[config.mk]
export PLATFORM = ihp-sg13g2
export DESIGN_NAME = seven_seg_scanner
export DESIGN_NICKNAME = d
export VERILOG_FILES = /design/src/rtl/seven_seg_pkg.sv /design/src/rtl/seven_seg_scanner_hex_to_seg.sv /design/src/rtl/seven_seg_scanner.sv
export SDC_FILE = /design/constraint.sdc
export NUM_CORES = 1
export LEC_CHECK = 0
export BUFFER_PORTS_ARGS = -buffer_cell sg13g2_buf_1
export CORE_MARGIN = 25
export CORE_UTILIZATION = 63
export CTS_BUF_LIST = sg13g2_buf_4
export CTS_CLUSTER_SIZE = 7
export DETAILED_ROUTE_END_ITERATION = 7
export GPL_TIMING_DRIVEN = 0
export HOLD_SLACK_MARGIN = 0.1
export PLACE_DENSITY = 0.89
export REMOVE_ABC_BUFFERS = 1
export SYNTH_ARGS = -nofsm -noshare
export SYNTH_HDL_FRONTEND = slang
export SYNTH_SLANG_ARGS = --single-unit
[constraint.sdc]
create_clock -name clk -period 2.2 [get_ports clk]
set_clock_uncertainty 0.1 [all_clocks]
set_input_delay 0.66 -clock clk [delete_from_list [all_inputs] [get_ports clk]]
set_output_delay 0.66 -clock clk [all_outputs]
set_load 0.01 [all_outputs]
[src/rtl/seven_seg_pkg.sv]
`default_nettype none
// +--------------------------------------------------------------------------+
// | seven_seg_pkg: shared glyph table, blank pattern and scan state type.     |
// | Rev 1.0                                                                   |
// +--------------------------------------------------------------------------+
package seven_seg_pkg;

  // Segment order {g,f,e,d,c,b,a}, active-high; element i is the glyph for hex i.
  localparam logic [0:15][6:0] GLYPH_TABLE = '{
    7'h3F, 7'h06, 7'h5B, 7'h4F, 7'h66, 7'h6D, 7'h7D, 7'h07,
    7'h7F, 7'h6F, 7'h77, 7'h7C, 7'h39, 7'h5E, 7'h79, 7'h71
  };

  localparam logic [6:0] SEG_OFF = 7'h00;

  typedef enum logic {
    BLANK = 1'b0,
    ON    = 1'b1
  } scan_state_e;

  function automatic logic [6:0] hex_glyph(input logic [3:0] nibble);
    return GLYPH_TABLE[nibble];
  endfunction

endpackage : seven_seg_pkg
`default_nettype wire

[src/rtl/seven_seg_scanner_hex_to_seg.sv]
`default_nettype none
// +--------------------------------------------------------------------------+
// | hex_to_seg: combinational 4-bit hex to 7-segment (active-high) decode.    |
// | Rev 1.0                                                                   |
// +--------------------------------------------------------------------------+
module hex_to_seg
  import seven_seg_pkg::*;
(
  input  logic [3:0] i_nibble,
  output logic [6:0] o_seg
);

  always_comb begin
    o_seg = hex_glyph(i_nibble);
  end

endmodule : hex_to_seg
`default_nettype wire

[src/rtl/seven_seg_scanner.sv]
`default_nettype none
// +--------------------------------------------------------------------------+
// | seven_seg_scanner: time-multiplexed hex 7-segment display driver with     |
// | per-frame snapshot and blanking dead time. Define SEVEN_SEG_LZB_EN for    |
// | leading-zero blanking.                                                    |
// | Rev 1.0                                                                   |
// +--------------------------------------------------------------------------+
module seven_seg_scanner
  import seven_seg_pkg::*;
#(
  parameter int CLK_HZ       = 12_000_000,
  parameter int FRAME_HZ     = 1_000,
  parameter int NUM_DIGITS   = 8,
  parameter int BLANK_CYCLES = 16,
  parameter int ACTIVE_LOW   = 1
) (
  input  logic                  clk,
  input  logic                  rst,
  input  logic [31:0]           value,
  output logic [6:0]            seg,
  output logic [NUM_DIGITS-1:0] digit_sel,
  output logic                  frame_done
);

  localparam int DIV   = CLK_HZ / (FRAME_HZ * NUM_DIGITS);
  localparam int PRE_W = (DIV > 1) ? $clog2(DIV) : 1;
  localparam int IDX_W = (NUM_DIGITS > 1) ? $clog2(NUM_DIGITS) : 1;
  localparam int CNT_W = $clog2(BLANK_CYCLES + 2);

  // Dead-time counter parks at this value when no blanking interval is running.
  localparam logic [CNT_W-1:0]      CNT_SAT  = CNT_W'(BLANK_CYCLES);
  localparam logic [6:0]            SEG_IDLE = (ACTIVE_LOW != 0) ? ~SEG_OFF : SEG_OFF;
  localparam logic [NUM_DIGITS-1:0] SEL_IDLE = (ACTIVE_LOW != 0) ? '1 : '0;

  generate
    if (DIV <= BLANK_CYCLES + 1) begin : g_div_too_small
      $error("seven_seg_scanner: DIV must exceed BLANK_CYCLES+1");
    end
    if (NUM_DIGITS < 1 || NUM_DIGITS > 8) begin : g_bad_digits
      $error("seven_seg_scanner: NUM_DIGITS must be 1..8");
    end
  endgenerate

  logic [PRE_W-1:0]      presc_q, presc_d;
  logic [IDX_W-1:0]      idx_q, idx_d;
  logic [CNT_W-1:0]      cnt_q, cnt_d;
  scan_state_e           state_q, state_d;
  logic [31:0]           snap_q, snap_d;
  logic                  frame_done_q, frame_done_d;
  logic [6:0]            seg_q, seg_d;
  logic [NUM_DIGITS-1:0] sel_q, sel_d;

  logic                  tick;
  logic                  wrap;
  logic [3:0]            nibble;
  logic [6:0]            glyph;
  logic                  show;
  logic [6:0]            seg_raw;
  logic [NUM_DIGITS-1:0] sel_raw;

  hex_to_seg u_hex_to_seg (
    .i_nibble (nibble),
    .o_seg    (glyph)
  );

  always_comb begin
    tick = (presc_q == PRE_W'(DIV - 1));
    wrap = tick && (idx_q == IDX_W'(NUM_DIGITS - 1));

    presc_d      = tick ? '0 : presc_q + 1'b1;
    idx_d        = idx_q;
    snap_d       = wrap ? value : snap_q;
    frame_done_d = wrap;
    if (tick) begin
      idx_d = wrap ? '0 : idx_q + 1'b1;
    end

    state_d = state_q;
    cnt_d   = cnt_q;
    if (tick) begin
      state_d = (BLANK_CYCLES == 0) ? ON : BLANK;
      cnt_d   = (BLANK_CYCLES == 0) ? CNT_SAT : '0;
    end else if (state_q == BLANK && cnt_q != CNT_SAT) begin
      if (cnt_q == CNT_W'(BLANK_CYCLES - 1)) begin
        state_d = ON;
        cnt_d   = CNT_SAT;
      end else begin
        cnt_d = cnt_q + 1'b1;
      end
    end
  end

  always_comb begin
    nibble  = '0;
    sel_raw = '0;
    for (int i = 0; i < NUM_DIGITS; i++) begin
      if (idx_q == IDX_W'(i)) begin
        nibble     = snap_q[4*i +: 4];
        sel_raw[i] = (state_q == ON);
      end
    end
  end

`ifdef SEVEN_SEG_LZB_EN
  logic [IDX_W-1:0] top_idx;

  // Digit 0 is always shown, so an all-zero snapshot leaves top_idx at 0.
  always_comb begin
    top_idx = '0;
    for (int i = 0; i < NUM_DIGITS; i++) begin
      if (snap_q[4*i +: 4] != 4'h0) begin
        top_idx = IDX_W'(i);
      end
    end
    show = (idx_q <= top_idx);
  end
`else
  always_comb begin
    show = 1'b1;
  end
`endif

  always_comb begin
    seg_raw = (state_q == ON && show) ? glyph : SEG_OFF;
    seg_d   = (ACTIVE_LOW != 0) ? ~seg_raw : seg_raw;
    sel_d   = (ACTIVE_LOW != 0) ? ~sel_raw : sel_raw;
  end

  always_ff @(posedge clk or negedge rst) begin
    if (!rst) begin
      presc_q      <= '0;
      idx_q        <= IDX_W'(NUM_DIGITS - 1);
      cnt_q        <= CNT_SAT;
      state_q      <= BLANK;
      snap_q       <= '0;
      frame_done_q <= 1'b0;
      seg_q        <= SEG_IDLE;
      sel_q        <= SEL_IDLE;
    end else begin
      presc_q      <= presc_d;
      idx_q        <= idx_d;
      cnt_q        <= cnt_d;
      state_q      <= state_d;
      snap_q       <= snap_d;
      frame_done_q <= frame_done_d;
      seg_q        <= seg_d;
      sel_q        <= sel_d;
    end
  end

  assign seg        = seg_q;
  assign digit_sel  = sel_q;
  assign frame_done = frame_done_q;

endmodule : seven_seg_scanner
`default_nettype wire

; After elaboration in Yosys (flattened, before gate mapping)
; Memory sizes are Yosys's and may differ from the RTL's.
; Index checks and enable logic that the tools add are counted.
[totals]
regBits = 68
romBits = 112
in_bits = 34
output_inout_bits = 16
wordCells = 60
memories = 1
[memory_table]
columns = name, depth, width, rd, rd_clocked_by_memory_dff, write_ports, line
row1 = (name not given), 16, 7, 1, 0, 0, seven_seg_pkg.sv:22  ; return GLYPH_TABLE[nibble];
[op_classes]
n_addsub = 3
magnitude_cmp = 1
n_eq_ne = 10
mux = 27
bitwise = 4
reduce_logical = 6
[ops]
columns = cell, count
row1 = 4-bit two-way mux, 8
row2 = 7-bit two-way mux, 3
row3 = 5-bit two-way mux, 3
row4 = "3-bit == test, second input constant", 4
row5 = "11-bit by 1-bit adder with 11-bit output, second input constant", 1
row6 = "11-bit == test, second input constant", 1
row7 = 1-bit two-way mux, 11
row8 = 11-bit two-way mux, 1
row9 = 8-bit inverter, 1
row10 = 7-bit inverter, 1
row11 = "3-bit by 2-bit == test with 1-bit output, second input constant", 2
row12 = "5-bit by 1-bit adder with 5-bit output, second input constant", 1
row13 = "5-bit by 4-bit == test with 1-bit output, second input constant", 1
row14 = "5-bit greater-or-equal comparator, second input constant", 1
row15 = "5-bit != test, second input constant", 1
row16 = 4-bit inverter with 5-bit output, 1
row17 = 2-bit nonzero test, 2
row18 = "3-bit by 1-bit adder with 3-bit output, second input constant", 1
row19 = "3-bit by 1-bit == test with 1-bit output, second input constant", 1
row20 = 3-bit logical NOT, 1
row21 = 3-bit two-way mux, 1
row22 = 1-bit logical AND, 2
row23 = 2-bit AND reduction, 1
row24 = 1-bit inverter, 1

; Longest topological paths before layout
; Gate-level depths: netlist of run 1.
[logic_depth]
ltp_word = 15
depth_mapped = 8
depth_no_buf = 5

; Cells and area by module
; From an unflattened synthesis of run 1, not the netlist that was laid out.
[unflattened]
cells_unflattened = 293
hier_area_um2 = 5816.9
[modules_own_cells]
columns = mod, n_inst, cells_per_inst, area_each_um2, seq_area_each_um2
row1 = seven_seg_scanner, 1, 256, 5421.3, 3331.2
row2 = hex_to_seg, 1, 37, 395.5, 0.0

; Least setup slack after synthesis of run 1
; OpenSTA, ideal clock, no wires.
[synth_path]
path_kind = register to register
start = register idx_q[0]
end = register seg_q[0], in the netlist seg[0]
setup_time_ns = 0.138
arrival_ns = 1.042
required_ns = 1.962
slack_ns = 0.920
stages_incl_launch_ff = 8
synth_period_minus_slack_ns = 1.280
cell_sequence = dfrbpq_1 > buf_8 > buf_16 > mux4_1 > mux2_2 > inv_2 > mux2_1 > a221oi_1
[synth_via]
elab_chain_len = 15
word_cells_on_any_way = 22
[synth_rtl]
columns = element, line
row1 = start: declaration, seven_seg_scanner.sv:45  ; logic [IDX_W-1:0] idx_q, idx_d;
row2 = start signal: assignment, seven_seg_scanner.sv:132  ; idx_q <= IDX_W'(NUM_DIGITS - 1);
row3 = start signal: assignment, seven_seg_scanner.sv:141  ; idx_q <= idx_d;
row4 = 3-bit logical NOT, seven_seg_scanner.sv:97  ; if (idx_q == IDX_W'(i)) begin
row5 = 4-bit two-way mux (7 in a row), seven_seg_scanner.sv:97
row6 = 4-bit two-way mux *, seven_seg_scanner.sv:97
row7 = 4-bit inverter with 5-bit output (implied by the code) *, seven_seg_pkg.sv:22
row8 = memory 16 x 7 bit *, --
row9 = 7-bit two-way mux (implied by the code) * (2 in a row), seven_seg_pkg.sv:22
row10 = 7-bit two-way mux *, seven_seg_scanner.sv:124  ; seg_raw = (state_q == ON && show) ? glyph : SEG_OFF;
row11 = 7-bit inverter *, seven_seg_scanner.sv:125  ; seg_d = (ACTIVE_LOW != 0) ? ~seg_raw : seg_raw;
row12 = end signal: assignment, seven_seg_scanner.sv:146  ; seg_q <= seg_d;
row13 = end: declaration, seven_seg_scanner.sv:50  ; logic [6:0] seg_q, seg_d;
; Every way passes the cells marked *; elsewhere a longest branch is shown, timed or not. The select of a mux whose other input is x is not followed.
; A chain may end at the register's enable or synchronous reset.

; Final worst setup path of run 1
; Ends and elaborated chain as after synthesis.

==> summary by stage, run 1 <==
Status
The flow ran to the end, but the final reports show violations. The checks that failed: max-fanout violations.

Clocking
The tree is rooted in a buf_4. The count of clock tree sinks is 68. In this run the number of H-tree levels came out at 4.

After clock tree synthesis, the setup repair step added 0 buffers. Buffers inserted to repair hold after CTS numbered 0. In this run the deepest clock path goes through 2 buffers. The CTS tree is built. In this run, post-CTS repair resized a total of 0 instances. Clock tree synthesis inserted a total of 17 buffers. At the later pin of the worst-skew pair, clock insertion delay measures 0.29 ns.

The clock-pin transition on the worst setup and hold timing paths is 0.04 ns.

Timing
Setup violations remaining at the end of the flow were counted as 0. The max-fanout violation count is 1. The shortest clock period the worst path allows after layout is 1.83 ns. The worst pin sits at a relative slew slack of 0.892. The final-report max-slew violation count is 0. Setup repair after global routing left no endpoint under its margin. For this run, the top clock speed supported by timing is 547 MHz. For the pin with the worst max-slew slack, the measured transition is 0.271 ns. The final hold violation count is 0. The share of the clock period used by the worst path after layout is 0.832.

Yosys
The count of state elements after synthesis is 68. The synthesized netlist cell count is 264. The fraction of the yosys area taken by sequential cells is 0.562.

The dominant combinational cell family by area after synthesis is multiplexers. The simple-gate share of the synthesized area is 0.106. The top cell type's share of synthesized area is 0.562. The compound-cell area share of the yosys netlist is 0.0315.

The largest total area in the synthesized netlist belongs to dfrbpq_1. The synthesis warning total is 1. The proportion of synthesized area in mux cells is 0.169.

Synthesis instantiated 31 different standard cells from the library. Of the total synthesized cell area, the portion taken by XOR and XNOR cells is 0.0465. The cell area that synthesis handed to floorplanning was 5930 µm². The synthesized area divided by synthesized cell count is 22.4 µm².

After synthesis, the cell types taking the most area are dfrbpq_1 (56%), mux2_1 (11%), mux4_1 (5.1%).

Detailed routing
The Metal2 wire length is 4790 µm. After detailed routing, the average wire length per cell comes to 25.0 µm. The wire length reported by the detailed router is 8910 µm. After the first detailed-routing iteration, the DRC count stood at 101. Summed over all nets, wire length on Metal3 after detailed routing comes to 3760 µm.

The detailed-route vias per instance is 5.82. The Metal4 wire length is 360 µm. The count of nets left with antenna violations once routing finished came out at 0. The first TritonRoute pass finished after 4 iterations. The via count of the routed design is 2,072.

The number of DRC violations after detailed routing is 0.

Global routing
The number of global-route vias before repair was 2,167. In the global route stage, overall resource usage came out at 0.0605. The first global-routing pass estimated 14,100 µm of wire. The initial antenna violation count is 0. The largest net degree at the start of global routing is 17. The total global routing overflow is 0.

Layout
The repair_antennas step left the layout with diodes totalling 0. The area growth from synthesis to layout is 8.79%. The share of post-route cells with drive strength above 1 is 0.0646. The fraction of the core area covered by cells at the end of the flow is 0.707. The number of nets in the layout is 380. The total of fill cells in the finished design is 388.

Floorplanning
The floorplan step defined a die boundary enclosing 21,600 µm². During tapcell insertion the tool placed 0 well taps. The core footprint is 9120 µm². The die boundary width is 147 µm. For this design the top-level I/O count stands at 50.

The starting density of the core is 0.650. In this run the core area contains 25 standard-cell rows. The die is 147 µm tall.

Placement
The congestion estimate from routability-driven global placement came to 0.503. Detailed placement finished with a half-perimeter wire length of 6910 µm. Input and output buffers added on the ports amount to 49.

Critical path
The endpoint required time on the critical path is 2.24 ns. The capturing element type of the critical path is a flop. The worst setup path category is reg -> reg. STA classifies the critical path startpoint as a flop.

The maximum fanout count along the critical path is 8. STA puts the critical path data arrival time at 1.87 ns.

Power
The static leakage is 206 nW. The maximum VDD drop is 0.00345 V. The total power consumption of the routed design is 2.34 mW. For this design the ratio of total power to cell area is 363 nW/µm².

Flow run
The tool flagged a number of max-cap violations equal to 0.

Worst hold path
The class of the worst hold path is reg -> reg.
==> cell families after synthesis <==
kind of cell              after synthesis
AOI/OAI and AO/OA                      16
xor gates and xnor gates               19
buffers and inverters                  42
DFF                                    68
muxes                                  46
and+or+nand+nor                        73
==> state kept, by name, indices dropped and copies added (netlist names) <==
name        count
snap_q         32
state_q         1
presc_q        11
seg             7
idx_q           3
frame_done      1
cnt_q           5
digit_sel       8
==> cell type report <==
cell class / instances / area (µm²) / share of cell area
clock buffers: 17 / 247 / 0.0383
clock inverters: 12 / 65.3 / 0.0101
flip-flops and latches: 68 / 3330 / 0.517
inverters: 28 / 154 / 0.0239
repair buffers: 77 / 559 / 0.0867
multi-input cells: 154 / 2090 / 0.324
==> worst max-delay path, cell delays in order, from the launching register on <==
cell	delay (ns)
dfrbpq_1	0.18
buf_1	0.23
buf_1	0.29
mux4_1	0.29
mux2_2	0.20
inv_2	0.09
mux2_1	0.17
a221oi_1	0.12
==> metal layers <==
metal   global-route usage  part of all wire  up-vias
Metal3              0.0915              0.42       60
Metal2               0.158              0.54      882
Metal1                   -                 -     1130
Metal5                   0                 0        -
Metal4                   0             0.040        0
==> synth_stat cells <==
library cell	n
buf_4	2
o21ai_1	6
nand3b_1	1
and2_1	3
xnor2_1	9
inv_1	27
nor4_1	1
a21oi_1	2
a21o_1	1
nor3_1	4
nand4_1	6
xor2_1	10
inv_2	1
nor4_2	1
nor2_1	28
buf_1	3
nand2b_1	6
buf_8	5
mux2_1	35
a21oi_2	1
or2_1	2
mux2_2	3
nand3_1	4
dfrbpq_1	68
nor2b_1	3
or4_1	1
mux4_1	8
or3_1	1
buf_16	4
a221oi_1	6
nand2_1	12
==> cell usage in the layout (no fill, tap or decap), types with 8 or more instances in the layout <==
cell | netlist | layout
buf_1 | 3 | 77
buf_4 | 2 | 17
dfrbpq_1 | 68 | 68
inv_1 | 27 | 39
mux2_1 | 35 | 35
mux4_1 | 8 | 8
nand2_1 | 12 | 12
nor2_1 | 28 | 28
xnor2_1 | 9 | 9
xor2_1 | 10 | 10
==> power by group <==
part	switching (mW)	internal (mW)	total (mW)
Clock	0.284	0.297	0.581
Combinational	0.0388	0.0401	0.0789
Sequential	0.00972	1.67	1.68
==> metrics by stage <==
stage               instance area [µm²]  cells  TNS, ns  hold WS, ns  setup WS (ns)
floorplan                          5580    250        0        0.170          0.582
global placement                   5930    299   -20.80        0.185         -0.319
detailed placement                 6130    327        0        0.197          0.374
CTS                                6450    356        0        0.211          0.365
global route                       6450    356        0        0.216          0.267
finish                             6450    356        0        0.212          0.370
==> final timing paths <==
check | startpoint | endpoint | slack, ns | cells after the start
worst max-delay path | idx_q[0]$_DFFE_PN1P_ | seg[0]$_DFF_PN1_ | 0.37 | 7
worst min register to register | presc_q[9]$_DFF_PN0_ | presc_q[9]$_DFF_PN0_ | 0.21 | 1
min in group asynchronous | rst | snap_q[3]$_DFFE_PN0P_ | 0.74 | 3
max in group asynchronous | rst | snap_q[21]$_DFFE_PN0P_ | 0.69 | 5
worst max register to register | idx_q[0]$_DFFE_PN1P_ | seg[0]$_DFF_PN1_ | 0.37 | 7
worst min-delay path | presc_q[9]$_DFF_PN0_ | presc_q[9]$_DFF_PN0_ | 0.21 | 1
No activity file was read; power rests on OpenSTA's default activity.
==> run 2, diff against run 1 <==
--- a/config.mk
+++ b/config.mk
@@ -7,13 +7,13 @@
 export LEC_CHECK = 0
 export BUFFER_PORTS_ARGS = -buffer_cell sg13g2_buf_1
 export CORE_MARGIN = 25
-export CORE_UTILIZATION = 63
+export CORE_UTILIZATION = 58
 export CTS_BUF_LIST = sg13g2_buf_4
 export CTS_CLUSTER_SIZE = 7
 export DETAILED_ROUTE_END_ITERATION = 7
 export GPL_TIMING_DRIVEN = 0
 export HOLD_SLACK_MARGIN = 0.1
-export PLACE_DENSITY = 0.89
+export PLACE_DENSITY = 0.83
 export REMOVE_ABC_BUFFERS = 1
 export SYNTH_ARGS = -nofsm -noshare
 export SYNTH_HDL_FRONTEND = slang
==> constraint.sdc (replaced) <==
create_clock -name clk -period 1.75 [get_ports clk]
set_clock_uncertainty 0.1 [all_clocks]
set_input_delay 0.525 -clock clk [delete_from_list [all_inputs] [get_ports clk]]
set_output_delay 0.525 -clock clk [all_outputs]
set_load 0.01 [all_outputs]
==> summary by stage, run 2 (synthesis results as in run 1) <==
Status
The run finished, with violations left. The final reports fail on max-fanout violations.

Layout
The post-layout instance count excluding filler cells is 354. The area growth from synthesis to layout is 8.85%. The share of post-route cells with drive strength above 1 is 0.0847. The fraction of the core area covered by cells at the end of the flow is 0.654. At the end of the flow, the number of nets in the layout was 378. The register with the most flip-flops in the layout has 32 of them. In the layout the commonest cells are buf_1 (69), dfrbpq_1 (67), inv_1 (39).

The commonest non-fill, non-tap cell in the layout is buf_1. The top register by number of flip-flops is snap_q. The diode insertion count for antenna repair is 0.

Detailed routing
The detail route stage leaves a number of antenna-violating nets equal to 0. The routed layout has 2,039 vias. The detailed-route vias per instance is 5.76. After detailed routing, the average wire length per cell comes to 25.4 µm. After detailed routing, the number of remaining DRC violations is 0. The detailed router finished its first iteration with 162 violations. The first-pass iteration count of the detailed router is 4. Summed over all layers, the routed wires come to 9000 µm.

Placement
The HPWL reported at the end of detailed placement is 7170 µm. The congestion estimate from routability-driven global placement came to 0.497. During placement, the flow inserted port buffers numbering 49. Once placement completed, the tool counted placed cells totaling 326. The worst slack at placement is -0.187 ns.

Power
The maximum VDD drop is 0.00454 V. The fraction of power consumed by combinational cells is 0.034. Internal power comes to 2.52 mW. The switching portion of total power is 0.142. The analysis attributes to net switching a power of 0.419 mW.

For this design the ratio of total power to cell area is 456 nW/µm². The total power consumption of the routed design is 2.94 mW. Of the total power, the clock network draws 0.248. The static leakage is 247 nW. The sequential power share is 0.718.

Clocking
The post-CTS setup repair buffer count is 0. CTS placed an instance of buf_4 at the clock tree root. In this run the deepest clock path goes through 2 buffers. The clock tree synthesis step divided the H-tree into 4 levels. The number of CTS-inserted buffers is 17. The clock reaches the later pin of the worst-skew pair after 0.29 ns.

The CTS tree is built. The number of hold buffers added after cts is 0. The clock-pin transition on the worst setup and hold timing paths is 0.04 ns. The clock drives 68 sinks.

Timing
In the finished design, the share of the clock period the worst path needs comes to 0.941. The final hold violation count is 0. Setup repair after global routing left no endpoint under its margin. The tightest hold path in the finished design has a slack of 0.176 ns. The setup slack of the critical path after layout is 0.103 ns.

The final-report max-slew violation count is 0. The number of endpoints failing setup at the final stage is 0. The routed design could run at a clock period as short as 1.65 ns.

The max-fanout violation count is 1. The slew at the pin closest to its max-slew limit is 0.263 ns. The headroom to the max-slew limit is 0.895. The maximum clock rate is 607 MHz.

Floorplanning
The count of boundary I/O pins is 50. The die covers 22,800 µm². For this configuration, the core starts out at a cell density of 0.601. During tapcell insertion the tool placed 0 well taps. The core footprint is 9860 µm². In this run the horizontal extent of the chip is 151 µm. In this run the vertical extent of the chip is 151 µm. Row generation in the floorplan step produced 26 rows.

Global routing
The initial antenna violation count is 0. The largest net degree at the start of global routing is 17. The number of global-route vias before repair is 2,234. For this run the aggregate overflow at the end of global routing stands at 0. In the global route stage, overall resource usage came out at 0.0590. The wire length of the first global-routing pass is 14,400 µm.

Critical path
The worst setup path category is reg -> reg. The data arrival time of the worst path is 1.73 ns. The maximum fanout count along the critical path is 8. For the worst setup path, the data required time is 1.83 ns. The worst setup path is launched from a flop. The capturing element type of the critical path is a flop.

Worst hold path
The min-delay analysis places its worst path in the category reg -> reg.

Flow run
Across the run, the number of max-cap violations was 0.
==> run 2: layer usage <==
metal | share of wire | GRT usage | vias to the layer above | routed length, µm
Metal1 | - | - | 1126 | -
Metal2 | 0.53 | 0.152 | 884 | 4810
Metal3 | 0.45 | 0.0910 | 29 | 4060
Metal4 | 0.015 | 0 | 0 | 133
Metal5 | 0 | 0 | - | 0
==> run 2: power by group through the flow <==
stage / sequential, mW / clock [mW] / combinational (mW)
finish: 2.11 / 0.729 / 0.100
global route: 2.11 / 0.803 / 0.112
CTS: 2.11 / 0.742 / 0.101
detailed placement: 2.14 / 0 / 0.100
global placement: 2.14 / 0 / 0.0874
floorplan: 2.13 / 0 / 0.0500
==> run 2: what timing repair did <==
| action | in CTS | in global routing |
|---|---|---|
| endpoints found under the setup margin | 6 | 24 |
| cloned | 0 | 0 |
| resized for setup | 3 | 5 |
| endpoints found under the hold margin | 0 | 0 |
==> run 2: cell type report <==
cell class	instances	area, µm²
clock buffers	17	247
multi-input cells	154	2090
clock inverters	12	65.3
flip-flops and latches	68	3330
repair buffers	75	561
inverters	28	154
fillers	467	3410
==> run 2: stage by stage <==
stage	setup TNS (ns)	cell area, µm²
6_report	0	6450
4_1_cts	0	6440
3_5_place_dp	-0.572	6130
3_3_place_gp	-47.54	5930
5_1_grt	0	6450
2_1_floorplan	0	5580
==> run 2: critical path: stages, from the launching register on <==
cell and delay (ns):
dfrbpq_2 0.26, buf_4 0.16, mux4_1 0.24, mux2_1 0.20, buf_2 0.14, or2_1 0.15, mux4_1 0.20, and2_1 0.08
==> run 2: path summary, 6_finish.rpt <==
| kind | start | endpoint | slack, ns | cells after the start |
|---|---|---|---|---|
| max in group asynchronous | rst | snap_q[6]$_DFFE_PN0P_ | 0.47 | 4 |
| min in group asynchronous | rst | presc_q[2]$_DFF_PN0_ | 0.51 | 2 |
| max reg2reg | idx_q[1]$_DFFE_PN1P_ | seg[3]$_DFF_PN1_ | 0.10 | 7 |
| max | idx_q[1]$_DFFE_PN1P_ | seg[3]$_DFF_PN1_ | 0.10 | 7 |
| min | state_q$_DFFE_PN0P_ | seg[3]$_DFF_PN1_ | 0.18 | 1 |
| min reg2reg | state_q$_DFFE_PN0P_ | seg[3]$_DFF_PN1_ | 0.18 | 1 |
